<file path="src/rtl/serial_subtractor_if.sv">
// ============================================================================
//  Module      : serial_subtractor_if
//  Description : Operand/result handshake bundle for the bit-serial
//                subtractor. The slave modport is the subtractor side.
//  Revision    : 1.0  initial release
// ============================================================================
`default_nettype none

interface serial_subtractor_if #(
    parameter int WIDTH = 8
);
    // Operand channel
    logic             in_valid;
    logic             in_ready;
    logic [WIDTH-1:0] a;
    logic [WIDTH-1:0] b;
    logic             bin;

    // Result channel
    logic             out_valid;
    logic             out_ready;
    logic [WIDTH-1:0] diff;
    logic             bout;

    // Producer/consumer side
    modport master (
        output in_valid, a, b, bin, out_ready,
        input  in_ready, out_valid, diff, bout
    );

    // Subtractor side
    modport slave (
        input  in_valid, a, b, bin, out_ready,
        output in_ready, out_valid, diff, bout
    );
endinterface

`default_nettype wire

</file>
<file path="src/rtl/serial_subtractor.sv">
// ============================================================================
//  Module      : serial_subtractor
//  Description : Bit-serial WIDTH-bit subtractor, DIFF = A - B - BIN.
//                One full-subtractor cell plus a borrow flop, LSB first,
//                with valid/ready handshakes on operands and result.
//  Revision    : 1.0  initial release
// ============================================================================
`default_nettype none

module serial_subtractor #(
    parameter int WIDTH = 8
) (
    input  wire logic         clk,
    input  wire logic         rst_n,
    serial_subtractor_if.slave bus,
    output logic              busy
);

    localparam int              c_CW   = (WIDTH > 2) ? $clog2(WIDTH) : 1;
    localparam logic [c_CW-1:0] c_LAST = c_CW'(WIDTH - 1);

    localparam logic [1:0] c_IDLE = 2'd0;
    localparam logic [1:0] c_RUN  = 2'd1;
    localparam logic [1:0] c_DONE = 2'd2;

    logic [1:0]       r_state;
    logic [WIDTH-1:0] r_a;       // minuend, shifted right each RUN cycle
    logic [WIDTH-1:0] r_b;       // subtrahend, shifted right each RUN cycle
    logic [WIDTH-1:0] r_res;     // result bits enter from the MSB side
    logic             r_br;      // running borrow
    logic [c_CW-1:0]  r_cnt;     // bit index being processed
    logic [WIDTH-1:0] r_diff;    // published difference, held outside DONE entry
    logic             r_bout;    // published borrow out

    logic             w_d;
    logic             w_br_nxt;
    logic [WIDTH-1:0] w_res_nxt;
    logic             w_last;

    // Full-subtractor cell on the current LSBs and the running borrow
    assign w_d       = r_a[0] ^ r_b[0] ^ r_br;
    assign w_br_nxt  = (~r_a[0] & r_b[0]) | (~(r_a[0] ^ r_b[0]) & r_br);
    assign w_res_nxt = {w_d, r_res[WIDTH-1:1]};
    assign w_last    = (r_cnt == c_LAST);

    // Handshake outputs decode straight from the state so they are never
    // high together and follow the asynchronous reset immediately
    assign bus.in_ready  = (r_state == c_IDLE);
    assign bus.out_valid = (r_state == c_DONE);
    assign busy          = (r_state != c_IDLE);
    assign bus.diff      = r_diff;
    assign bus.bout      = r_bout;

    // Control FSM and serial datapath
    always_ff @(posedge clk or negedge rst_n) begin
        if (!rst_n) begin
            r_state <= c_IDLE;
            r_a     <= '0;
            r_b     <= '0;
            r_res   <= '0;
            r_br    <= 1'b0;
            r_cnt   <= '0;
            r_diff  <= '0;
            r_bout  <= 1'b0;
        end else begin
            case (r_state)
                c_IDLE: begin
                    if (bus.in_valid) begin
                        r_a     <= bus.a;
                        r_b     <= bus.b;
                        r_br    <= bus.bin;
                        r_cnt   <= '0;
                        r_state <= c_RUN;
                    end
                end
                c_RUN: begin
                    r_res <= w_res_nxt;
                    r_a   <= {1'b0, r_a[WIDTH-1:1]};
                    r_b   <= {1'b0, r_b[WIDTH-1:1]};
                    r_br  <= w_br_nxt;
                    r_cnt <= r_cnt + 1'b1;
                    if (w_last) begin
                        // The final bit is folded in here so the published
                        // result is complete on the edge entering DONE
                        r_diff  <= w_res_nxt;
                        r_bout  <= w_br_nxt;
                        r_state <= c_DONE;
                    end
                end
                c_DONE: begin
                    // New operands wait for IDLE; in_valid is ignored here
                    if (bus.out_ready) begin
                        r_state <= c_IDLE;
                    end
                end
                default: begin
                    r_state <= c_IDLE;
                end
            endcase
        end
    end

endmodule

`default_nettype wire
</file>
<file path="src/flat_wrapper.sv">
// flat-port wrapper written by rule: the top's interface ports become plain ports
module serial_subtractor_flat 
#(
    parameter int WIDTH = 8
)
  (clk, rst_n, busy, bus_in_valid, bus_a, bus_b, bus_bin, bus_out_ready, bus_in_ready, bus_out_valid, bus_diff, bus_bout);
  serial_subtractor_if #(.WIDTH(WIDTH)) bus_i ();
  input  wire logic clk;
  input  wire logic rst_n;
  output logic busy;
  input wire logic [$bits(bus_i.in_valid)-1:0] bus_in_valid;
  input wire logic [$bits(bus_i.a)-1:0] bus_a;
  input wire logic [$bits(bus_i.b)-1:0] bus_b;
  input wire logic [$bits(bus_i.bin)-1:0] bus_bin;
  input wire logic [$bits(bus_i.out_ready)-1:0] bus_out_ready;
  output wire logic [$bits(bus_i.in_ready)-1:0] bus_in_ready;
  output wire logic [$bits(bus_i.out_valid)-1:0] bus_out_valid;
  output wire logic [$bits(bus_i.diff)-1:0] bus_diff;
  output wire logic [$bits(bus_i.bout)-1:0] bus_bout;
  assign bus_i.in_valid = bus_in_valid;
  assign bus_i.a = bus_a;
  assign bus_i.b = bus_b;
  assign bus_i.bin = bus_bin;
  assign bus_i.out_ready = bus_out_ready;
  assign bus_in_ready = bus_i.in_ready;
  assign bus_out_valid = bus_i.out_valid;
  assign bus_diff = bus_i.diff;
  assign bus_bout = bus_i.bout;
  serial_subtractor #(.WIDTH(WIDTH)) u_core (.clk(clk), .rst_n(rst_n), .bus(bus_i), .busy(busy));
endmodule
</file>
<file path="config.mk">
export PLATFORM = asap7
export DESIGN_NAME = serial_subtractor_flat
export DESIGN_NICKNAME = d
export VERILOG_FILES = /design/src/rtl/serial_subtractor_if.sv /design/src/rtl/serial_subtractor.sv /design/src/flat_wrapper.sv
export SDC_FILE = /design/constraint.sdc
export NUM_CORES = 1
export LEC_CHECK = 0
export BUFFER_PORTS_ARGS = -buffer_cell BUFx3_ASAP7_75t_R
export CAP_MARGIN = 20
export CORE_AREA = 0.5 0.5 7.5 7.7
export CORNER = TC
export CTS_BUF_LIST = BUFx8_ASAP7_75t_R
export DETAILED_ROUTE_END_ITERATION = 10
export DIE_AREA = 0 0 8 8.2
export PLACE_DENSITY = 0.81
export SLEW_MARGIN = 20
export SYNTH_ARGS = -nofsm -noshare
export SYNTH_HDL_FRONTEND = slang
export SYNTH_SLANG_ARGS = --single-unit
</file>
<file path="constraint.sdc">
# times in ps, capacitances in fF
create_clock -name clk -period 271 [get_ports clk]
set_input_delay 54.2 -clock clk [delete_from_list [all_inputs] [get_ports clk]]
set_output_delay 54.2 -clock clk [all_outputs]
set_load 0.5 [all_outputs]
</file>
==> flow_metrics.env, run 1 <==
export IMPL_num_rows=26
export IMPL_critical_path_class="reg -> out"
export IMPL_diodes=0
export IMPL_min_path_type="in -> async"
export IMPL_cts_hold_buf=0
export IMPL_rsz0062_at_grt="no"
export IMPL_syn_area_per_cell_um2=0.148
export IMPL_dr_pass1_iters=2
export IMPL_via_per_inst=6.04
export IMPL_grt_max_degree=39
export IMPL_io_buffers=32
export IMPL_cts_sinks=38
export IMPL_htree_num_levels=2
export IMPL_dieHeight_um=8.20
export IMPL_leakage_nw=22.9
export IMPL_drt_m2_wl_um=159
export IMPL_start_util=0.572
export IMPL_whs_ps=21.0
export IMPL_io_pins=33
export IMPL_drt_iter0_drc=27
export IMPL_relSlewSlack=0.633
export IMPL_crit_chain="BUFx4f, NAND2x1, INVx1, BUFx3"
export IMPL_synth_distinct_cells=22
export IMPL_globalRouteTotalUtil=0.0885
export IMPL_synth_cell_area_um2=27.8
export IMPL_core_um2=48.5
export IMPL_yosys_register_bits=38
export IMPL_wl_per_cell_um=1.40
export IMPL_wl_m4_um=34
export IMPL_synth_compound_area_frac=0.239
export IMPL_layout_drive_gt1_share=0.323
export IMPL_endpoint_kind="primary output"
export IMPL_wl_m3_um=230
export IMPL_slew_viol_final=0
export IMPL_ff2ff_setup_slack_ps=34
export IMPL_fillCellCount=276
export IMPL_cts_buffer_depth=2
export IMPL_vdd_drop_max_uv=6110
export IMPL_cts_tree="built"
export IMPL_worst_slack_ps=5.93
export IMPL_ys_warn_count=1
export IMPL_dp_hpwl_um=307
export IMPL_power_density_nw_per_um2=26600
export IMPL_finClkSkew_ps=2.37
export IMPL_min_period_ps=265
export IMPL_synth_comb_area_leader="compound AO/OA/AOI/OAI gates"
export IMPL_seq_area_frac_synth=0.519
export IMPL_clk_pin_slew_ps=14
export IMPL_synthToLayoutAreaGrowth_pct=24.4
export IMPL_hold_viol_final=0
export IMPL_finalCritPeriodShare=0.978
export IMPL_critPathLaunchType="flip-flop"
export IMPL_finalWeightedCongestion=0.492
export IMPL_final_util=0.712
export IMPL_rr_endpoint="u_core.bus.diff[7]"
export IMPL_synth_xor_area_frac=0
export IMPL_overflow=0
export IMPL_cp_data_arrival_time_ps=211
export IMPL_die_area_um2=65.6
export IMPL_path_max_fanout=20
export IMPL_r2r_start="u_core.r_state[0]"
export IMPL_numCtsBuffers=5
export IMPL_worstPathRequired_ps=217
export IMPL_drv_cap=0
export IMPL_drtAntennaViolNets=0
export IMPL_grt_pass1_wl_um=742
export IMPL_drcViolationCount=0
export IMPL_fmax_mhz=3770
export IMPL_r2r_cells=4
export IMPL_synth_adder_area_share=0.00735
export IMPL_fp_dieW_um=8
export IMPL_crit_slowest_cell="DFFASRHQNx1"
export IMPL_area_sequential_um2=14.4
export IMPL_layout_nets=285
export IMPL_worstSkewPairLatency_ps=47
export IMPL_wl_um=440
export IMPL_synthSimpleGateAreaFrac=0.145
export IMPL_tightest_slew_ps=117
export IMPL_cts_root_buf="BUFx8"
export IMPL_vias=1903
export IMPL_place_ws_ps=15.7
export IMPL_setup_violations=0
export IMPL_first_global_vias=1731
export IMPL_multi_input_area_um2=10.9
export IMPL_netlist_instances=188
export IMPL_status="finished, final reports clean"
export IMPL_cpPeakStageDelay_ps=71
[final cells by class]
type	instances	area share
clock buffer	5	0.0253
clock inverter	2	0.00338
inverter	33	0.0430
multi-input combinational	106	0.314
sequential	38	0.417
tap	52	0.0439
tie	38	0.0481
timing repair buffer	40	0.104
timing repair inverter	1	0.00127
[routing by layer]
| metal | track usage | up-vias | share of wire |
|---|---|---|---|
| M6 | 0 | 0 | 0 |
| M3 | 0.179 | 110 | 0.52 |
| M7 | 0 | - | 0 |
| M4 | 0.0314 | 25 | 0.077 |
| M1 | - | 730 | - |
| M2 | 0.191 | 1038 | 0.36 |
| M5 | 0.0338 | 0 | 0.034 |
[worst max-delay path by stage]
stage	start	to	slack [ps]	cells past startpoint
final	u_core.r_state[0]	bus_in_ready	6	4
after global routing	u_core.r_state[0]	bus_in_ready	2	4
after CTS	u_core.r_state[1]	bus_out_valid	-0.9	3
after detailed placement	u_core.r_state[1]	u_core.bus.diff[7]	16	4
after global placement	u_core.r_state[1]	u_core.bus.diff[7]	19	4
after floorplan	u_core.r_state[0]	u_core.r_b[0]	41	5
[stage by stage]
| stage | power, mW | cell area (µm²) | cells | setup TNS (ps) |
|---|---|---|---|---|
| floorplan | 0.723 | 29.4 | 225 | 0 |
| global placement | 0.791 | 33.2 | 305 | 0 |
| detailed placement | 0.798 | 33.2 | 305 | 0 |
| CTS | 0.918 | 34.4 | 313 | -0.936 |
| global route | 0.952 | 34.6 | 315 | 0 |
| finish | 0.920 | 34.6 | 315 | 0 |
[cell families after synthesis]
group	count (synthesis)
other	1
DFF	38
adders and majority gates	1
AOI/OAI and AO/OA	60
buffers and inverters	43
and+or+nand+nor	45
[worst max-delay path: cells and delay by family (launching register included)]
family | cells | cell delay (ps)
buffers and inverters | 3 | 66
DFF | 1 | 71
and+or+nand+nor | 1 | 23
[power by group]
| group | total (mW) | internal [mW] | switching, mW |
|---|---|---|---|
| Sequential | 0.346 | 0.288 | 0.0577 |
| Clock | 0.119 | 0.0646 | 0.0542 |
| Combinational | 0.455 | 0.238 | 0.218 |
| Total | 0.920 | 0.591 | 0.329 |
[synth_stat cells]
library cell  count  area share
DFFASRHQNx1      38        0.52
INVx1            31       0.049
AOI21x1          21       0.088
OA211x2          15       0.063
OR3x1            15       0.047
OA21x2           13       0.048
NAND2x1          11       0.035
AND3x1            8       0.025
BUFx2             8       0.021
AO21x1            5       0.016
AND2x2            4       0.013
OAI21x1           4       0.017
NOR2x1            3      0.0094
AO21x2            2      0.0073
INVx2             2      0.0042
OR4x1             2      0.0073
BUFx12f           1      0.0094
BUFx6f            1      0.0052
FAx1              1      0.0073
NOR2x2            1      0.0052
OR2x2             1      0.0031
TIEHIx1           1      0.0016
[flip-flops by register name (all words and copies together) (netlist names)]
register,cells
u_core.bus.diff,8
u_core.r_a,8
u_core.r_b,8
u_core.r_res,7
u_core.r_cnt,3
u_core.r_state,2
u_core.bus.bout,1
u_core.r_br,1
[cells in the final DEF (no fill, tap or decap)]
cell type | Yosys | routed
BUFx3 | 0 | 38
INVx3 | 0 | 1
AO21x2 | 2 | 2
TIEHIx1 | 1 | 38
AND2x2 | 4 | 4
OR3x1 | 15 | 15
AOI21x1 | 21 | 21
AO21x1 | 5 | 5
OR4x1 | 2 | 2
BUFx4f | 0 | 1
OAI21x1 | 4 | 4
OR2x2 | 1 | 1
NOR2x2 | 1 | 1
AND3x1 | 8 | 8
INVx1 | 31 | 32
OA21x2 | 13 | 13
DFFASRHQNx1 | 38 | 38
OA211x2 | 15 | 15
NAND2x1 | 11 | 11
NOR2x1 | 3 | 3
BUFx6f | 1 | 1
INVx2 | 2 | 3
BUFx8 | 0 | 5
FAx1 | 1 | 1
[what timing repair did]
item | CTS | global route
gates resized for setup | 2 | 1
pin swaps | 0 | 0
setup buffers | 0 | 2
setup endpoints to repair | 1 | 2
cloned | 1 | 0
Power figures use the tool's default switching activity.
==> run 2: changes to the inputs <==
--- a/config.mk
+++ b/config.mk
@@ -5,14 +5,15 @@
 export SDC_FILE = /design/constraint.sdc
 export NUM_CORES = 1
 export LEC_CHECK = 0
+export ABC_AREA = 1
 export BUFFER_PORTS_ARGS = -buffer_cell BUFx3_ASAP7_75t_R
 export CAP_MARGIN = 20
-export CORE_AREA = 0.5 0.5 7.5 7.7
+export CORE_AREA = 0.5 0.5 7.9 8.1
 export CORNER = TC
 export CTS_BUF_LIST = BUFx8_ASAP7_75t_R
 export DETAILED_ROUTE_END_ITERATION = 10
-export DIE_AREA = 0 0 8 8.2
-export PLACE_DENSITY = 0.81
+export DIE_AREA = 0 0 8.4 8.6
+export PLACE_DENSITY = 0.82
 export SLEW_MARGIN = 20
 export SYNTH_ARGS = -nofsm -noshare
 export SYNTH_HDL_FRONTEND = slang
==> flow_metrics.env, run 2 <==
export IMPL_synth_main_ff_cell="DFFASRHQNx1"
export IMPL_final_cell_mix="57 x INVx1, 40 x OAI21x1, 38 x DFFASRHQNx1, 38 x TIEHIx1, 37 x BUFx3"
export IMPL_grt_util_m4=0.0249
export IMPL_drtAntennaViolNets=0
export IMPL_vias=2017
export IMPL_cts_buffer_depth=2
export IMPL_start_util=0.572
export IMPL_drt_iter0_drc=58
export IMPL_rsz0062_at_grt="no"
export IMPL_worstPathRequired_ps=217
export IMPL_grt_pass1_wl_um=811
export IMPL_critPathLaunchType="flip-flop"
export IMPL_fp_dieW_um=8.40
export IMPL_first_global_vias=1969
export IMPL_synth_area_leaders="DFFASRHQNx1 45%, OAI21x1 15%, INVx1 7.8%, NOR2x1 7.2%, AOI21x1 5.9%"
export IMPL_dieHeight_um=8.60
export IMPL_place_ws_ps=41.1
export IMPL_busiest_layer="M2"
export IMPL_dr_pass1_iters=3
export IMPL_netlist_instances=234
export IMPL_setup_violations=0
export IMPL_min_path_type="in -> async"
export IMPL_cts_tree="built"
export IMPL_synth_most_common_cell="INVx1"
export IMPL_final_common_cell="INVx1"
export IMPL_cts_resized=0
export IMPL_seq_area_frac_synth=0.453
export IMPL_grt_use_m3=0.186
export IMPL_fin_setup_tns_ps=0
export IMPL_numCtsBuffers=5
export IMPL_synth_cell_area_um2=31.8
export IMPL_synthToLayoutAreaGrowth_pct=21.3
export IMPL_yosys_area_top_type="DFFASRHQNx1"
export IMPL_syn_area_per_cell_um2=0.136
export IMPL_htree_num_levels=2
export IMPL_ff2ff_setup_slack_ps=40
export IMPL_hold_viol_final=0
export IMPL_finalCritPeriodShare=0.960
export IMPL_wl_per_cell_um=1.29
export IMPL_synth_distinct_cells=21
export IMPL_synthTopCellsByCount="57 x INVx1, 40 x OAI21x1, 38 x DFFASRHQNx1, 26 x NOR2x1, 16 x AOI21x1"
export IMPL_io_pins=33
export IMPL_async_flop_share=1.00
export IMPL_io_buffers=32
export IMPL_worstSkewPairLatency_ps=50
export IMPL_final_util=0.695
export IMPL_min_period_ps=260
export IMPL_r2r_start="u_core.r_state[0]"
export IMPL_grt_max_degree=39
export IMPL_path_max_fanout=19
export IMPL_use_m2=0.199
export IMPL_fillCellCount=300
export IMPL_globalRouteTotalUtil=0.0889
export IMPL_r2r_cells=5
export IMPL_diodes=0
export IMPL_yosys_register_bits=38
export IMPL_status="finished, final reports clean"
export IMPL_rr_endpoint="u_core.r_b[1]"
export IMPL_critical_path_class="reg -> out"
export IMPL_num_rows=28
export IMPL_die_area_um2=72.2
export IMPL_yosysTopAreaCellShare=0.453
export IMPL_wl_um=466
export IMPL_cts_root_buf="BUFx8"
export IMPL_drcViolationCount=0
export IMPL_finalWeightedCongestion=0.528
export IMPL_cts_setup_buffers=0
export IMPL_layout_nets=326
export IMPL_cts_sinks=38
export IMPL_cp_data_arrival_time_ps=206
export IMPL_overflow=0
export IMPL_relSlewSlack=0.613
export IMPL_power_density_nw_per_um2=24600
export IMPL_ys_warn_count=1
export IMPL_layout_drive_gt1_share=0.170
export IMPL_cts_hold_buf=0
export IMPL_slew_viol_final=0
export IMPL_dp_hpwl_um=345
export IMPL_leakage_nw=24.5
export IMPL_clk_pin_slew_ps=19
export IMPL_worst_slack_ps=10.8
export IMPL_drv_cap=0
export IMPL_tightest_slew_ps=124
export IMPL_fmax_mhz=3840
export IMPL_endpoint_kind="primary output"
export IMPL_via_per_inst=5.59
export IMPL_vdd_drop_max_uv=5190
export IMPL_finClkSkew_ps=4.55
export IMPL_core_um2=55.5
## run 2: critical path, cell delays in order, from the launching register on
cell         delay (ps)
DFFASRHQNx1          65
BUFx6f               34
AND2x2               32
INVx1                10
BUFx3                16
## run 2: cell families (layout without fill, tap and decap cells)
family,Yosys count,count (layout),share of synthesized area
buffers and inverters,71,105,0.116
AO/OA/AOI/OAI,68,68,0.244
AND/OR/NAND/NOR,54,54,0.173
flip-flops,38,38,0.453
adder cells (fa/ha/maj),1,1,0.00642
other,1,38,0.00138
XOR/XNOR,1,1,0.00505
## run 2: area by class of cell
cell class	count	area (µm²)	area share
sequential	38	14.4	0.374
multi-input combinational	124	13.6	0.354
timing repair buffer	39	3.53	0.0915
inverter	58	2.57	0.0665
tie	38	1.66	0.0431
tap	56	1.63	0.0423
clock buffer	5	0.875	0.0227
clock inverter	3	0.248	0.00643
## run 2: how the worst max path moves through the flow
stage | startpoint | endpoint | slack (ps) | cells after the start
final | u_core.r_state[0] | busy | 11 | 4
after global routing | u_core.r_state[0] | busy | 3 | 4
after CTS | u_core.r_state[0] | busy | 10 | 4
after detailed placement | u_core.r_state[0] | u_core.r_cnt[2] | 41 | 6
after global placement | u_core.r_state[0] | u_core.r_cnt[2] | 44 | 6
after floorplan | u_core.r_state[1] | u_core.r_b[5] | 45 | 5
## run 2: layer usage
layer,up-vias,part of all wire,wire (µm)
M7,-,0,0
M1,811,-,-
M6,0,0,0
M4,21,0.073,34
M2,1094,0.36,166
M3,91,0.55,254
M5,0,0.021,10
## run 2: where the power goes
part / leakage [nW] / internal [mW] / switching, mW
clock: 1.48 / 0.0682 / 0.0635
sequential: 6.56 / 0.273 / 0.0421
combinational: 16.4 / 0.188 / 0.313
total: 24.5 / 0.529 / 0.418
## run 2: stage by stage
stage	instance area (µm²)	hold slack (ps)	total power [mW]	std cells
6_report	38.6	13.9	0.947	361
5_1_grt	38.6	20.9	0.986	361
4_1_cts	38.6	21.4	0.952	361
3_5_place_dp	37.4	58.5	0.822	353
3_3_place_gp	37.4	57.2	0.813	353
2_1_floorplan	33.4	33.0	0.752	271
==> run 3: changes to the inputs <==
--- a/config.mk
+++ b/config.mk
@@ -14,6 +14,7 @@
 export DETAILED_ROUTE_END_ITERATION = 10
 export DIE_AREA = 0 0 8.4 8.6
 export PLACE_DENSITY = 0.82
+export REMOVE_ABC_BUFFERS = 1
 export SLEW_MARGIN = 20
 export SYNTH_ARGS = -nofsm -noshare
 export SYNTH_HDL_FRONTEND = slang
==> flow_metrics.env, run 3 (synthesized netlist as in run 2, its figures left out) <==
export IMPL_io_buffers=32
export IMPL_worstPathRequired_ps=217
export IMPL_grt_max_degree=39
export IMPL_cpPeakStageDelay_ps=80
export IMPL_final_cell_mix="57 x INVx1, 40 x OAI21x1, 39 x BUFx3"
export IMPL_path_max_fanout=6
export IMPL_slew_viol_final=0
export IMPL_status="finished, final reports clean"
export IMPL_cts_buffer_depth=2
export IMPL_dr_pass1_iters=2
export IMPL_drtAntennaViolNets=0
export IMPL_crit_slowest_cell="DFFASRHQNx1"
export IMPL_crit_family="flip-flops"
export IMPL_tightest_slew_ps=120
export IMPL_place_ws_ps=33.8
export IMPL_fmax_mhz=4040
export IMPL_drv_cap=0
export IMPL_critical_path_class="reg -> out"
export IMPL_num_rows=28
export IMPL_io_pins=33
export IMPL_finalWeightedCongestion=0.536
export IMPL_dp_hpwl_um=347
export IMPL_diodes=0
export IMPL_finalCritPeriodShare=0.912
export IMPL_wl_per_cell_um=1.28
export IMPL_min_period_ps=247
export IMPL_numCtsBuffers=5
export IMPL_min_path_type="in -> async"
export IMPL_crit_cells=3
export IMPL_cp_data_arrival_time_ps=193
export IMPL_drcViolationCount=0
export IMPL_core_um2=55.5
export IMPL_cts_setup_buffers=0
export IMPL_worstSkewPairLatency_ps=47
export IMPL_relSlewSlack=0.624
export IMPL_via_per_inst=5.70
export IMPL_cts_resized=0
export IMPL_crit_chain="AND2x2, INVx1, BUFx3"
export IMPL_dp_cells=355
export IMPL_globalRouteTotalUtil=0.0915
export IMPL_fillCellCount=296
export IMPL_vias=2068
export IMPL_cts_root_buf="BUFx8"
export IMPL_htree_num_levels=2
export IMPL_overflow=0
export IMPL_vdd_drop_max_uv=6550
export IMPL_hold_viol_final=0
export IMPL_cts_hold_buf=0
export IMPL_rsz0062_at_grt="no"
export IMPL_crit_buf_inv=2
export IMPL_die_area_um2=72.2
export IMPL_critPathLaunchType="flip-flop"
export IMPL_r2r_cells=5
export IMPL_dieHeight_um=8.60
export IMPL_start_util=0.572
export IMPL_power_density_nw_per_um2=25100
export IMPL_wl_um=466
export IMPL_finClkSkew_ps=2.31
export IMPL_drt_iter0_drc=50
export IMPL_layout_nets=328
export IMPL_layout_drive_gt1_share=0.176
export IMPL_final_common_cell="INVx1"
export IMPL_ff2ff_setup_slack_ps=34
export IMPL_cts_sinks=38
export IMPL_endpoint_kind="primary output"
export IMPL_first_global_vias=2048
export IMPL_synthToLayoutAreaGrowth_pct=22.8
export IMPL_worst_slack_ps=23.7
export IMPL_clk_pin_slew_ps=16
export IMPL_fp_dieW_um=8.40
export IMPL_setup_violations=0
export IMPL_final_cells=363
export IMPL_leakage_nw=25.1
export IMPL_cts_tree="built"
export IMPL_grt_pass1_wl_um=851
## run 3: worst paths after layout
path / start / end
max: u_core.r_state[0] / busy
min: rst_n / u_core.bus.diff[5]
max reg2reg: u_core.r_state[1] / u_core.r_b[1]
min reg2reg: u_core.r_b[7] / u_core.r_b[7]
max in group asynchronous: rst_n / u_core.r_res[2]
min in group clk: bus_b[7] / u_core.r_b[7]
## run 3: layout make-up
class | count | area (µm²) | area share
Sequential cell | 38 | 14.4 | 0.369
Tap cell | 56 | 1.63 | 0.0419
Inverter | 58 | 2.57 | 0.0658
Multi-Input combinational cell | 124 | 13.6 | 0.350
Clock buffer | 8 | 1.40 | 0.0359
Timing Repair Buffer | 41 | 3.70 | 0.0949
Tie cell | 38 | 1.66 | 0.0426
## run 3: routing by layer
layer,up-vias,track usage,routed length [µm]
M1,815,-,-
M2,1155,0.197,164
M7,-,0,0
M6,0,0,0
M3,77,0.197,262
M5,0,0.0304,10
M4,21,0.0196,29
## run 3: power breakdown
| group | switching [mW] | internal [mW] |
|---|---|---|
| Sequential | 0.0434 | 0.274 |
| Clock | 0.0559 | 0.0996 |
| Combinational | 0.312 | 0.193 |
| Total | 0.412 | 0.566 |
## run 3: per-stage QoR
stage	utilization	setup TNS, ps	area (µm²)	power (mW)	hold slack [ps]
after global routing	0.703	0	39.0	1.02	21.3
after detailed placement	0.678	0	37.6	0.827	57.8
final	0.703	0	39.0	0.978	18.7
after floorplan	-	-4957	32.3	0.726	33.0
after global placement	0.678	0	37.6	0.819	58.9
after CTS	0.703	0	39.0	0.983	22.0
